--- config.mk ---
export PLATFORM = ihp-sg13g2
export DESIGN_NAME = spi_adc_scanner
export DESIGN_NICKNAME = d
export VERILOG_FILES = /design/src/rtl/spi_adc_scanner.sv
export SDC_FILE = /design/constraint.sdc
export NUM_CORES = 1
export LEC_CHECK = 0
export BUFFER_PORTS_ARGS = -buffer_cell sg13g2_buf_2
export CORE_MARGIN = 24
export CORE_UTILIZATION = 29
export DETAILED_ROUTE_END_ITERATION = 7
export PLACE_DENSITY = 0.57
export SLEW_MARGIN = 40
export SYNTH_ARGS = -nofsm -noshare
export SYNTH_HDL_FRONTEND = slang
export SYNTH_SLANG_ARGS = --single-unit
export TNS_END_PERCENT = 50
--- constraint.sdc ---
create_clock -name clk -period 1.15 [get_ports clk]
set_input_delay 0.1725 -clock clk [delete_from_list [all_inputs] [get_ports clk]]
set_output_delay 0.1725 -clock clk [all_outputs]
set_load 0.01 [all_outputs]
--- src/rtl/spi_adc_scanner.sv ---
// Round-robin SPI (mode 0) master for a multi-channel serial ADC.
// Returns one tagged sample per frame and keeps a hysteresis flag per channel.
module spi_adc_scanner #(
   parameter int DATA_W  = 12,
   parameter int NUM_CH  = 4,
   parameter int CLK_DIV = 2,
   parameter int GAP_CYC = 4,
   localparam int CH_W   = (NUM_CH > 1) ? $clog2(NUM_CH) : 1
) (
   input  logic              clk,
   input  logic              rst_n,
   input  logic              i_enable,
   input  logic              i_miso,
   input  logic [DATA_W-1:0] i_thresh_hi,
   input  logic [DATA_W-1:0] i_thresh_lo,
   output logic              o_mosi,
   output logic              o_sck,
   output logic              o_cs_n,
   output logic [DATA_W-1:0] o_data,
   output logic [CH_W-1:0]   o_ch,
   output logic              o_valid,
   output logic [NUM_CH-1:0] o_above,
   output logic              o_busy
);
   localparam int FRAME   = 2 + CH_W + DATA_W;
   localparam int BIT_W   = $clog2(FRAME + 1);
   localparam int CNT_MAX = (CLK_DIV > GAP_CYC) ? CLK_DIV : GAP_CYC;
   localparam int CNT_W   = $clog2(CNT_MAX + 1);

   localparam logic [BIT_W-1:0] LAST_BIT = BIT_W'(FRAME);
   localparam logic [CNT_W-1:0] DIV_END  = CNT_W'(CLK_DIV - 1);
   localparam logic [CNT_W-1:0] GAP_END  = CNT_W'(GAP_CYC - 1);
   localparam logic [CH_W-1:0]  CH_LAST  = CH_W'(NUM_CH - 1);

   localparam logic [2:0] S_IDLE  = 3'd0;
   localparam logic [2:0] S_SETUP = 3'd1;
   localparam logic [2:0] S_SHIFT = 3'd2;
   localparam logic [2:0] S_HOLD  = 3'd3;
   localparam logic [2:0] S_GAP   = 3'd4;

   logic [2:0]        state_reg;
   logic [CNT_W-1:0]  cnt_reg;
   logic [BIT_W-1:0]  bit_reg;
   logic [CH_W-1:0]   ptr_reg;
   logic [CH_W-1:0]   ptr_next;
   logic [FRAME-1:0]  tx_reg;
   logic [DATA_W-1:0] rx_reg;
   logic              sck_reg;
   logic              cs_n_reg;
   logic              valid_reg;
   logic [DATA_W-1:0] data_reg;
   logic [CH_W-1:0]   ch_reg;
   logic [NUM_CH-1:0] above_reg;
   logic [NUM_CH-1:0] above_next;
   logic              div_done;
   logic              gap_done;

   // Command word, sent MSB first: start '1', channel address, null '0', then zeros.
   function automatic logic [FRAME-1:0] cmd_word(input logic [CH_W-1:0] p);
      return {1'b1, p, 1'b0, {DATA_W{1'b0}}};
   endfunction

   assign ptr_next = (ptr_reg == CH_LAST) ? '0 : ptr_reg + CH_W'(1);
   assign div_done = (cnt_reg == DIV_END);
   assign gap_done = (cnt_reg == GAP_END);

   always_ff @(posedge clk) begin
      if (!rst_n) begin
         state_reg <= S_IDLE;
         cnt_reg   <= '0;
         bit_reg   <= '0;
         ptr_reg   <= '0;
         tx_reg    <= '0;
         rx_reg    <= '0;
         sck_reg   <= 1'b0;
         cs_n_reg  <= 1'b1;
         valid_reg <= 1'b0;
         data_reg  <= '0;
         ch_reg    <= '0;
      end else begin
         valid_reg <= 1'b0;
         case (state_reg)
            S_IDLE: begin
               if (i_enable) begin
                  state_reg <= S_SETUP;
                  cnt_reg   <= '0;
                  ptr_reg   <= '0;
                  tx_reg    <= cmd_word('0);
                  cs_n_reg  <= 1'b0;
               end
            end
            S_SETUP: begin
               if (div_done) begin
                  state_reg <= S_SHIFT;
                  cnt_reg   <= '0;
                  bit_reg   <= '0;
                  sck_reg   <= 1'b1;
                  rx_reg    <= DATA_W'({rx_reg, i_miso});
               end else begin
                  cnt_reg <= cnt_reg + CNT_W'(1);
               end
            end
            S_SHIFT: begin
               if (!div_done) begin
                  cnt_reg <= cnt_reg + CNT_W'(1);
               end else begin
                  cnt_reg <= '0;
                  // MISO is captured as SCK rises, MOSI advances as SCK falls.
                  if (sck_reg) begin
                     sck_reg <= 1'b0;
                     tx_reg  <= tx_reg << 1;
                     bit_reg <= bit_reg + BIT_W'(1);
                  end else if (bit_reg == LAST_BIT) begin
                     state_reg <= S_HOLD;
                  end else begin
                     sck_reg <= 1'b1;
                     rx_reg  <= DATA_W'({rx_reg, i_miso});
                  end
               end
            end
            S_HOLD: begin
               if (div_done) begin
                  state_reg <= S_GAP;
                  cnt_reg   <= '0;
                  cs_n_reg  <= 1'b1;
                  valid_reg <= 1'b1;
                  data_reg  <= rx_reg;
                  ch_reg    <= ptr_reg;
               end else begin
                  cnt_reg <= cnt_reg + CNT_W'(1);
               end
            end
            S_GAP: begin
               if (gap_done) begin
                  cnt_reg <= '0;
                  ptr_reg <= ptr_next;
                  if (i_enable) begin
                     state_reg <= S_SETUP;
                     tx_reg    <= cmd_word(ptr_next);
                     cs_n_reg  <= 1'b0;
                  end else begin
                     state_reg <= S_IDLE;
                  end
               end else begin
                  cnt_reg <= cnt_reg + CNT_W'(1);
               end
            end
            default: state_reg <= S_IDLE;
         endcase
      end
   end

   // Hysteresis: set at/above hi, clear at/below lo, otherwise hold; set has priority.
   generate
      for (genvar gi = 0; gi < NUM_CH; gi++) begin : g_above
         logic hit;
         assign hit = valid_reg && (ch_reg == CH_W'(gi));
         assign above_next[gi] = !hit                        ? above_reg[gi] :
                                 (data_reg >= i_thresh_hi)   ? 1'b1 :
                                 (data_reg <= i_thresh_lo)   ? 1'b0 : above_reg[gi];
      end
   endgenerate

   always_ff @(posedge clk) begin
      if (!rst_n) above_reg <= '0;
      else        above_reg <= above_next;
   end

   assign o_mosi  = tx_reg[FRAME-1];
   assign o_sck   = sck_reg;
   assign o_cs_n  = cs_n_reg;
   assign o_data  = data_reg;
   assign o_ch    = ch_reg;
   assign o_valid = valid_reg;
   assign o_above = above_reg;
   assign o_busy  = (state_reg != S_IDLE);
endmodule

=== After elaboration in Yosys (flattened, before gate mapping) ===
Index checks and enable logic that the tools add are counted.

* Magnitude comparators: 2
* Reduce and logical (&&, ||, !) cells: 28
* Add/sub/neg operators: 3
* Muxes and demuxes: 43
* Equality and inequality tests: 21

{| class="wikitable"
|+ Operator list
! kind !! number
|-
| $mux W16 || 5
|-
| $mux W12 || 4
|-
| $pmux W16 S3 || 1
|-
| $mux W3 || 10
|-
| $pmux W12 S2 || 1
|-
| $ne A2 B2 Y1 const B || 10
|-
| $mux W5 || 3
|-
| $pmux W3 S5 || 1
|-
| $reduce_and A2 Y1 || 7
|-
| $ge A12 B12 Y1 || 1
|-
| $le A12 B12 Y1 || 1
|-
| $reduce_bool A3 Y1 || 4
|-
| $mux W1 || 10
|-
| $pmux W5 S2 || 1
|-
| $eq A3 B2 Y1 const B || 3
|-
| $pmux W3 S3 || 1
|-
| $reduce_and A3 Y1 || 3
|-
| $reduce_and A7 Y1 || 1
|-
| $eq A2 B2 Y1 const B || 3
|-
| $eq A3 B1 Y1 const B || 2
|-
| $mux W2 || 3
|-
| $reduce_and A6 Y1 || 1
|-
| $reduce_bool A2 Y1 || 3
|-
| $add A5 B1 Y5 const B || 1
|-
| other kinds (14) || 17
|}

* Word-level logic and storage cells: 112
* Output and inout bits: 23
* Input port bits: 28
* Bits in registers: 62

=== Logic depth before layout (Yosys ltp) ===
Gate-level depths: netlist (run 1).

* Depth after elaboration: 5
* Depth in mapped cells: 8

=== Least setup slack after synthesis (run 1) ===
OpenSTA, ideal clock, no wires.

* Path type: register -> register
* Start point: reg state_reg[0]
* End point: reg rx_reg[10]
* Path buffers: 2
* Path slack: 0.061 ns
* Stages on the path, launching flop included: 8
* Required time: 1.033 ns
* Arrival time: 0.972 ns
* Cells stage by stage: dfrbpq_1 -> buf_8 -> nand2b_1 -> or3_1 -> a21oi_2 -> buf_8 -> mux2_1 -> and2_1

* Longest elaborated chain between the ends: 3
* Elaborated cells between the ends (all ways): 9
* Those cells by class: 6 x eq/ne; 1 x mux; 2 x reduce/logical

{| class="wikitable"
|+ Ends and longest elaborated chain
! element !! line !! text
|-
| start: declaration || 41 || <nowiki>logic [2:0] state_reg;</nowiki>
|-
| start signal: assignment || 69 || <nowiki>state_reg <= S_IDLE;</nowiki>
|-
| start signal: assignment || 85 || <nowiki>state_reg <= S_SETUP;</nowiki>
|-
| start signal: assignment || 94 || <nowiki>state_reg <= S_SHIFT;</nowiki>
|-
| $eq A3 B2 Y1 / $eq A3 B1 Y1 (equally long branches) || 82 || <nowiki>case (state_reg)</nowiki>
|-
| $ne A2 B2 Y1 (no source line) / $reduce_bool A2 Y1 (equally long branches) || - ||
|-
| $reduce_and A5 Y1 (no source line) || - ||
|-
| end signal: assignment || 98 || <nowiki>rx_reg <= DATA_W'({rx_reg, i_miso});</nowiki>
|-
| end signal: assignment || 117 || <nowiki>rx_reg <= DATA_W'({rx_reg, i_miso});</nowiki>
|-
| end: declaration || 47 || <nowiki>logic [DATA_W-1:0] rx_reg;</nowiki>
|}

Several ways; a longest one is shown, not always the timed one.
A chain may end at the register's enable or synchronous reset.

=== Worst setup path in the final report (run 1) ===
* Start point: reg data_reg[9], in the netlist o_data[9]
* End point: reg above_reg[0], in the netlist o_above[0]

* Longest elaborated chain between the ends: 3
* Elaborated cells between the ends (all ways): 5
* Those cells by class: 2 x order compare; 1 x mux; 2 x reduce/logical

{| class="wikitable"
|+ Ends and longest elaborated chain
! element !! line !! text
|-
| start: declaration || 51 || <nowiki>logic [DATA_W-1:0] data_reg;</nowiki>
|-
| start signal: assignment || 127 || <nowiki>data_reg <= rx_reg;</nowiki>
|-
| $ge A12 B12 Y1 / $le A12 B12 Y1 (equally long branches) || 159, 160 ||
|-
| $reduce_bool A2 Y1 (no source line) || - ||
|-
| $reduce_and A2 Y1 (no source line) || - ||
|-
| end signal: assignment || 166 || <nowiki>else above_reg <= above_next;</nowiki>
|-
| end: declaration || 53 || <nowiki>logic [NUM_CH-1:0] above_reg;</nowiki>
|}

Several ways; a longest one is shown, not always the timed one.

==> impl_metrics.csv, run 1 <==
group,metric,value,unit
die,dieHeight,184.5,um
synth,syn_area_per_cell,15.99,um^2
synth,yosysSeqAreaShare,44.41,%
synth,synthesis.area,5405,um^2
pwr,p_per_area,488.9,nW/um^2
grt,grt_pass1_wl,16.71,mm
grt,metal4_usage,0,%
synth,synth_largest_area_cell,"dfrbpq_1",
worst_setup_path,end_kind,"register",
timing,max_freq,0.8820,GHz
grt,grt_use_total,4.272,%
status,outcome,"complete, no violations",
grt,antenna_found_initial,0,
worst_setup_path,cp_max_fo,4,
timing,relSlewSlack,91.36,%
worst_setup_path,critPathTopFamily,"simple AND/OR/NAND/NOR gates",
cts,clk_pin_slew_worst_paths,0.05,ns
die,row_count,35,
cts,cts_tree,"built",
synth,synth_top_area_share,44.41,%
worst_setup_path,cp_num_cells,7,
drt,drc_errors,0,
drt,routedWlPerCell,21.06,um
worst_setup_path,required,1.25,ns
placement,gp_congestion,0.5126,
die,coreArea,18040,um^2
grt,first_global_vias,2695,
worst_setup_path,crit_buf_inv,1,
die,die_w,184.5,um
job,drv_cap,0,
drt,routed_wl,10.49,mm
placement,port_buffers,50,
pwr,ir_drop,0.004433,V
drt,num_vias,2639,
worst_setup_path,r2r_start,"o_data[9]$_SDFFE_PN0P_",
final_layout,layout.nets,521,
synth,synth.area.top_cells,"dfrbpq_1 44%, mux2_1 9.4%, and2_1 5.4%",
timing,post-route-min-period,1.134,ns
timing,finalCritPeriodShare,98.59,%
die,io_pins,51,
synth,synth_most_common_cell,"dfrbpq_1",
pwr,power,3.320,mW
worst_setup_path,start_kind,"register",
worst_setup_path,critPathSlowestCell,"dfrbpq_1",
worst_setup_path,r2r_cells,7,
timing,skew,0.005752,ns
synth,synth_seq_cells,49,
die,start_util,29.97,%
final_layout,drive_gt1_share,18.07,%
final_layout,area_delta_synth_final,25.65,%
worst_setup_path,crit_path_end,"o_above[0]$_SDFFE_PN0P_",
synth,synth_top_flop_cell,"dfrbpq_1",
drt,first_iter_violations,159,
cts,clk_latency,0.23,ns
timing,drv_fanout,0,
timing,slew_viol_final,0,
pwr,leakagePower,726.8,nW
final_layout,postLayoutCoreUtil,37.66,%
timing,worst_pin_slew,0.2166,ns
timing,hold_violations,0,
cts,cts-root-buf,"buf_4",
synth,yosys-top-cells-count,"49 x dfrbpq_1, 32 x and2_1, 28 x mux2_1, 28 x o21ai_1, 26 x nand2b_1",
cts,cts_sinks,49,
cts,cts_max_level,3,
worst_setup_path,worst_path_largest_cell_delay,0.21,ns
die,n_tap_cell,0,
placement,dp_hpwl,8.331,mm
grt,grtUsagemetal2,10.70,%
worst_setup_path,crit_type,"register to register",
synth,yosys_warnings,1,
final_layout,antennaDiodeCount,0,
grt,busiest_layer,"Metal2",
synth,ys_types,33,
grt,grt-ovfl-total,0,
worst_setup_path,startpoint,"o_data[9]$_SDFFE_PN0P_",
worst_setup_path,crit_arrival,1.24,ns
cts,cts_buffer_depth,2,
synth,syn_inst,338,
die,die_area,34050,um^2
drt,ant_nets,0,
worst_setup_path,r2r_end,"o_above[0]$_SDFFE_PN0P_",
worst_setup_path,r2r_slack,0.02,ns
timing,grt_setup_unrepaired,"yes",
cts,cts_made_buffers,9,
drt,viasPerCell,5.299,
timing,setup_violations,0,
worst_hold_path,hold_path.class,"input port to register",
grt,grt_max_degree,9,
drt,drt-pass1-iter-count,4,
grt,grtUsagemetal3,6.811,%
worst_setup_path,crit_chain,"xor2_1 -> nor4_2 -> nand4_1 -> buf_2 -> nor3_1 -> a221oi_1 -> o21ai_1",
[power breakdown]
part	internal [mW]	switching [mW]	total, mW
logic	0.136	0.156	0.292
registers	2.32	0.0109	2.33
clock network	0.307	0.387	0.694
[metrics by stage]
step           TNS, ns  hold WS, ns  cell area [um^2]  cells  worst slack [ns]
2_1_floorplan        0       0.2988              5753    386           0.06055
3_3_place_gp   -0.1506       0.3001              6461    469          -0.01680
3_5_place_dp   -0.2891       0.2997              6461    469          -0.06269
4_1_cts              0       0.1841              6670    488          0.004322
5_1_grt         -1.096       0.1850              6791    498          -0.07573
6_report             0       0.1925              6791    498           0.01623
[worst reg2reg max path, delay by kind of cell (launching register included)]
family / cells / stage delay (ns)
AND/OR/NAND/NOR: 3 / 0.40
flip-flops: 1 / 0.21
AO/OA/AOI/OAI: 2 / 0.14
XOR/XNOR: 1 / 0.13
buffers and inverters: 1 / 0.12
[worst min-delay path by stage]
| stage | startpoint | to | cells past startpoint |
|---|---|---|---|
| finish | rst_n | bit_reg[1]$_SDFFE_PN0P_ | 3 |
| global placement | tx_reg[15]$_SDFFE_PN0P_ | tx_reg[15]$_SDFFE_PN0P_ | 2 |
| detailed placement | tx_reg[15]$_SDFFE_PN0P_ | tx_reg[15]$_SDFFE_PN0P_ | 2 |
| global route | i_miso | rx_reg[0]$_SDFFE_PN0P_ | 3 |
| CTS | i_miso | rx_reg[0]$_SDFFE_PN0P_ | 3 |
| floorplan | ptr_reg[1]$_SDFFE_PN0P_ | ptr_reg[1]$_SDFFE_PN0P_ | 2 |
[what timing repair did]
action                                  CTS  global route
pin swaps                                 3            18
gates resized for setup                   3            20
hold buffers                              0             0
setup buffers                             3            10
endpoints found under the setup margin   13            31
[layout by cell type, fill, tap and decap left out, drive strengths merged, types with 11 or more instances in the layout]
| cell type | instances |
|---|---|
| dfrbpq | 49 |
| inv | 26 |
| o21ai | 28 |
| nand2b | 27 |
| tiehi | 49 |
| a21oi | 16 |
| nand2 | 12 |
| nor2 | 23 |
| nor2b | 18 |
| and2 | 32 |
| nand3 | 11 |
| mux2 | 28 |
| buf | 118 |
[area by class of cell]
| type | instances | area [um^2] |
|---|---|---|
| fillers | 1183 | 11240 |
| flip-flops and latches | 49 | 2417 |
| repair buffers | 109 | 981.6 |
| clock inverters | 7 | 38.10 |
| inverters | 19 | 105.2 |
| multi-input cells | 256 | 2763 |
| clock buffers | 9 | 130.6 |
| tie cells | 49 | 355.6 |
[cells by family (layout without fill, tap and decap cells)]
logic type | Yosys count | count (layout) | synth area share (%)
DFF | 49 | 49 | 44.41
other | 1 | 49 | 0.1343
AOI/OAI and AO/OA | 62 | 62 | 11.81
xor gates and xnor gates | 12 | 12 | 3.223
and+or+nand+nor | 154 | 154 | 26.25
buffers and inverters | 32 | 144 | 4.767
muxes | 28 | 28 | 9.400
[per-layer routing]
metal   vias to the layer above  wire (um)
Metal1                     1468          -
Metal2                     1119       5352
Metal3                       52       4895
Metal4                        0        238
Metal5                        -          0
(Power assumes the default switching activity.)
==> inputs of run 2 (changes only) <==
--- a/config.mk
+++ b/config.mk
@@ -7,9 +7,9 @@
 export LEC_CHECK = 0
 export BUFFER_PORTS_ARGS = -buffer_cell sg13g2_buf_2
 export CORE_MARGIN = 24
-export CORE_UTILIZATION = 29
+export CORE_UTILIZATION = 45
 export DETAILED_ROUTE_END_ITERATION = 7
-export PLACE_DENSITY = 0.57
+export PLACE_DENSITY = 0.78
 export SLEW_MARGIN = 40
 export SYNTH_ARGS = -nofsm -noshare
 export SYNTH_HDL_FRONTEND = slang
==> run 2 against run 1 <==
Effect of this change:
- clock skew fell by 0.0010 ns
- maximum frequency fell by 0.88%
- setup slack worse by 0.010 ns
- sequential power barely moved
- combinational power rose by 4%
- sequential share of layout area shrank 0.76 points
- critical path type unchanged
==> impl_metrics.csv, run 2 (synthesis results as in run 1) <==
group,metric,value,unit
status,outcome,"complete, no violations",
cts,cts_sinks,49,
cts,cts-root-buf,"buf_4",
timing,fin_ws,0.006158,ns
final_layout,area_delta_synth_final,28.20,%
grt,grt-ovfl-total,0,
final_layout,drive_gt1_share,18.15,%
grt,grt_pass1_wl,16.84,mm
final_layout,final_common_cell,"buf_2",
timing,relSlewSlack,91.80,%
worst_setup_path,cp_num_cells,7,
timing,hold_violations,0,
final_layout,layout.nets,530,
worst_setup_path,critPathTopFamily,"simple AND/OR/NAND/NOR gates",
pwr,p_per_area,479.4,nW/um^2
final_layout,finalNonFillerCells,507,
cts,cts_max_level,3,
placement,dp_hpwl,8.159,mm
worst_setup_path,start_kind,"register",
pwr,ir_drop,0.007619,V
drt,routedWlPerCell,21.15,um
die,start_util,46.66,%
final_layout,postLayoutCoreUtil,59.82,%
job,drv_cap,0,
die,row_count,28,
worst_setup_path,cp_max_fo,4,
timing,worst_pin_slew,0.2057,ns
worst_setup_path,critPathSlowestCell,"or3_1",
pwr,power,3.322,mW
cts,clk_latency,0.24,ns
worst_setup_path,crit_chain,"nand2b_2 -> nor3_2 -> buf_1 -> a22oi_1 -> or3_1 -> mux2_1 -> and2_1",
timing,post-route-min-period,1.144,ns
cts,clk_pin_slew_worst_paths,0.05,ns
die,die_area,24840,um^2
drt,num_vias,2786,
timing,slew_viol_final,0,
die,n_tap_cell,0,
drt,drt-pass1-iter-count,4,
drt,drc_errors,0,
grt,grt_max_degree,9,
grt,grt_use_total,5.943,%
pwr,leakagePower,321.2,nW
die,dieHeight,157.6,um
final_layout,antennaDiodeCount,0,
cts,cts_tree,"built",
timing,setup_violations,0,
worst_setup_path,crit_arrival,1.27,ns
placement,pre_cts_slack,-0.05046,ns
final_layout,design_area,6929,um^2
drt,routed_wl,10.72,mm
placement,placed_cells,466,
die,io_pins,51,
placement,gp_congestion,0.4930,
timing,finalSetupTns,0,ns
cts,cts_made_buffers,9,
placement,placed_area,6412,um^2
worst_setup_path,r2r_cells,7,
drt,ant_nets,0,
placement,port_buffers,50,
worst_setup_path,crit_type,"register to register",
timing,whs,0.1800,ns
worst_setup_path,required,1.27,ns
die,coreArea,11580,um^2
grt,antenna_found_initial,0,
worst_hold_path,hold_path_depth,3,
timing,max_freq,0.8742,GHz
worst_setup_path,end_kind,"register",
timing,skew,0.004730,ns
timing,grt_setup_unrepaired,"yes",
die,die_w,157.6,um
drt,viasPerCell,5.495,
grt,first_global_vias,2785,
cts,cts_buffer_depth,2,
worst_setup_path,worst_path_largest_cell_delay,0.19,ns
worst_hold_path,hold_path.class,"input port to register",
timing,drv_fanout,0,
worst_setup_path,crit_buf_inv,1,
final_layout,layout_common_cells,"57 x buf_2, 52 x buf_1, 49 x tiehi",
timing,finalCritPeriodShare,99.46,%
drt,first_iter_violations,205,
run 2: changes by cell type in the layout (fill, tap and decap cells not counted):
cell	delta
dfrbpq_2	-2
buf_2	-1
a21oi_1	+1
buf_4	-1
buf_8	+5
nor3_2	+1
a21oi_2	-1
inv_2	+1
nor3_1	-1
buf_1	+6
dfrbpq_1	+2
inv_1	-1
run 2: worst paths after layout:
path	startpoint	slack, ns	endpoint
max reg2reg	cnt_reg[1]$_SDFFE_PN0P_	0.006	tx_reg[14]$_SDFFE_PN0P_
max	cnt_reg[1]$_SDFFE_PN0P_	0.006	tx_reg[14]$_SDFFE_PN0P_
min reg2reg	o_above[2]$_SDFFE_PN0P_	0.32	o_above[2]$_SDFFE_PN0P_
min	i_enable	0.18	state_reg[0]$_SDFFE_PN0P_
run 2: where the power goes:
group          switching, mW  total [mW]  internal (mW)
Clock                  0.381       0.688          0.307
Combinational          0.163       0.303          0.140
Sequential           0.00941        2.33           2.32
run 2: what timing repair did:
item / in CTS / in global routing
pin swaps: 6 / 14
setup endpoints to repair: 17 / 39
setup buffers: 9 / 16
hold buffers: 0 / 0
hold endpoints to repair: 0 / 0
gates resized for setup: 7 / 16
run 2: area by class of cell:
cell class	count	area (um^2)
Sequential cell	49	2413
Inverter	19	107.1
Multi-Input combinational cell	256	2765
Fill cell	649	4654
Clock inverter	7	38.10
Clock buffer	9	130.6
Timing Repair Buffer	118	1119
Tie cell	49	355.6
run 2: worst min-delay path, cell delays in order:
cell     delay [ns]
buf_2          0.08
o21ai_1        0.10
nor2b_1        0.04
run 2: routing by layer:
metal   track usage (%)  routed length (um)  share of wire [%]
Metal2            15.49                5894                 55
Metal3            8.976                4497                 42
Metal4          0.05578                 323                3.0
Metal5                0                   7              0.065
==> inputs of run 3 (changes only) <==
--- a/config.mk
+++ b/config.mk
@@ -9,7 +9,7 @@
 export CORE_MARGIN = 24
 export CORE_UTILIZATION = 45
 export DETAILED_ROUTE_END_ITERATION = 7
-export PLACE_DENSITY = 0.78
+export PLACE_DENSITY = 0.75
 export SLEW_MARGIN = 40
 export SYNTH_ARGS = -nofsm -noshare
 export SYNTH_HDL_FRONTEND = slang
==> constraint.sdc (replaced) <==
create_clock -name clk -period 1.46 [get_ports clk]
set_input_delay 0.219 -clock clk [delete_from_list [all_inputs] [get_ports clk]]
set_output_delay 0.219 -clock clk [all_outputs]
set_load 0.01 [all_outputs]
==> run 3 against run 2 <==
Effect of this change:
- hold slack improved by 0.068 ns
- sequential power fell by 21%
- non-clock buffer count fell by 49
- sequential cell count did not move
- die area did not move
- clock skew rose by 0.0032 ns
- largest power group unchanged
- highest routed layer is now Metal4
==> impl_metrics.csv, run 3 (synthesis results as in run 1) <==
group,metric,value,unit
drt,ant_nets,0,
final_layout,design_area,6374,um^2
final_layout,drive_gt1_share,14.19,%
timing,finalSetupTns,0,ns
timing,max_freq,0.7738,GHz
die,n_tap_cell,0,
pwr,switchingPower,421.5,uW
final_layout,final_common_cell,"buf_2",
drt,first_iter_violations,154,
cts,cts_buffer_depth,2,
final_layout,postLayoutCoreUtil,55.03,%
timing,finalCritPeriodShare,88.52,%
worst_setup_path,critPathTopFamily,"simple AND/OR/NAND/NOR gates",
drt,viasPerCell,5.450,
final_layout,layout.nets,481,
worst_setup_path,crit_type,"register to register",
pwr,comb_power_share,7.8,%
pwr,internal-power,2.158,mW
placement,port_buffers,50,
final_layout,layout_common_cells,"50 x buf_2, 49 x dfrbpq_1, 49 x tiehi",
worst_hold_path,hold_path.class,"input port to register",
die,coreArea,11580,um^2
drt,drt-pass1-iter-count,4,
placement,pre_cts_slack,0.1570,ns
final_layout,antennaDiodeCount,0,
timing,relSlewSlack,84.87,%
worst_setup_path,cp_max_fo,7,
die,die_area,24840,um^2
cts,clk_pin_slew_worst_paths,0.05,ns
die,io_pins,51,
timing,slew_viol_final,0,
final_layout,fill_cells,665,
timing,fin_ws,0.1676,ns
cts,cts_sinks,49,
pwr,leakagePower,350.5,nW
worst_setup_path,critPathSlowestCell,"nand4_1",
timing,skew,0.007923,ns
placement,dp_hpwl,7.875,mm
cts,cts_tree,"built",
worst_setup_path,end_kind,"register",
pwr,ir_drop,0.003387,V
drt,num_vias,2496,
worst_setup_path,crit_buf_inv,0,
pwr,power,2.580,mW
worst_setup_path,required,1.56,ns
grt,antenna_found_initial,0,
pwr,p_per_area,404.8,nW/um^2
cts,cts_max_level,3,
grt,grt_max_degree,9,
die,dieHeight,157.6,um
drt,drc_errors,0,
placement,gp_congestion,0.5039,
timing,grt_setup_unrepaired,"no",
timing,whs,0.2485,ns
grt,grt_use_total,5.418,%
drt,routed_wl,9.607,mm
timing,worst_pin_slew,0.3795,ns
cts,cts_hold_buf,0,
timing,setup_violations,0,
placement,placed_cells,442,
worst_setup_path,crit_chain,"xor2_1 -> nor4_1 -> nand4_1 -> nor3_1 -> a221oi_1 -> o21ai_1",
worst_setup_path,start_kind,"register",
job,drv_cap,0,
cts,cts_resized,0,
grt,grt-ovfl-total,0,
die,row_count,28,
cts,cts_setup_buffers,0,
placement,placed_area,6205,um^2
grt,first_global_vias,2462,
status,outcome,"complete, no violations",
worst_setup_path,worst_path_largest_cell_delay,0.27,ns
pwr,clkPwrFrac,20.9,%
pwr,p_sw_share,16.34,%
cts,cts-root-buf,"buf_4",
timing,post-route-min-period,1.292,ns
pwr,pwr-share-seq,71.3,%
die,start_util,46.66,%
worst_setup_path,crit_arrival,1.39,ns
final_layout,finalNonFillerCells,458,
final_layout,area_delta_synth_final,17.93,%
drt,routedWlPerCell,20.98,um
cts,clk_latency,0.23,ns
grt,grt_pass1_wl,15.24,mm
cts,cts_made_buffers,9,
die,die_w,157.6,um
timing,drv_fanout,0,
timing,hold_violations,0,
==> run 3: worst paths after layout <==
path                            depth (start not counted)                        end                     from  slack [ns]
worst max-delay path                                    6    o_above[0]$_SDFFE_PN0P_   o_data[9]$_SDFFE_PN0P_        0.17
worst min-delay path                                    3  state_reg[0]$_SDFFE_PN0P_                 i_enable        0.25
worst max register to register                          6    o_above[0]$_SDFFE_PN0P_   o_data[9]$_SDFFE_PN0P_        0.17
worst min register to register                          2    tx_reg[15]$_SDFFE_PN0P_  tx_reg[15]$_SDFFE_PN0P_        0.31
==> run 3: power groups by stage <==
stage / Sequential (mW) / Combinational (mW) / Clock [mW]
after floorplan: 1.86 / 0.141 / 0
after global placement: 1.86 / 0.194 / 0
after detailed placement: 1.86 / 0.198 / 0
after CTS: 1.84 / 0.199 / 0.558
after global routing: 1.84 / 0.225 / 0.614
final: 1.84 / 0.201 / 0.540
==> run 3: tightest hold or removal path: stages <==
cell and delay [ns]:
buf_2 0.09, o21ai_1 0.10, nor2b_1 0.04
==> run 3: layout make-up <==
cell class,instances,area (um^2),share of cell area [%]
Multi-Input combinational cell,256,2740,42.98
Sequential cell,49,2400,37.66
Timing Repair Buffer,69,606.0,9.508
Tie cell,49,355.6,5.579
Clock buffer,9,130.6,2.050
Inverter,19,103.4,1.623
Clock inverter,7,38.10,0.5978
==> run 3: layer usage <==
metal	global-route usage [%]	routed length [um]	vias to the layer above
Metal4	0	263	0
Metal3	8.444	4286	54
Metal5	0	0	-
Metal2	13.83	5057	1046
Metal1	-	-	1396
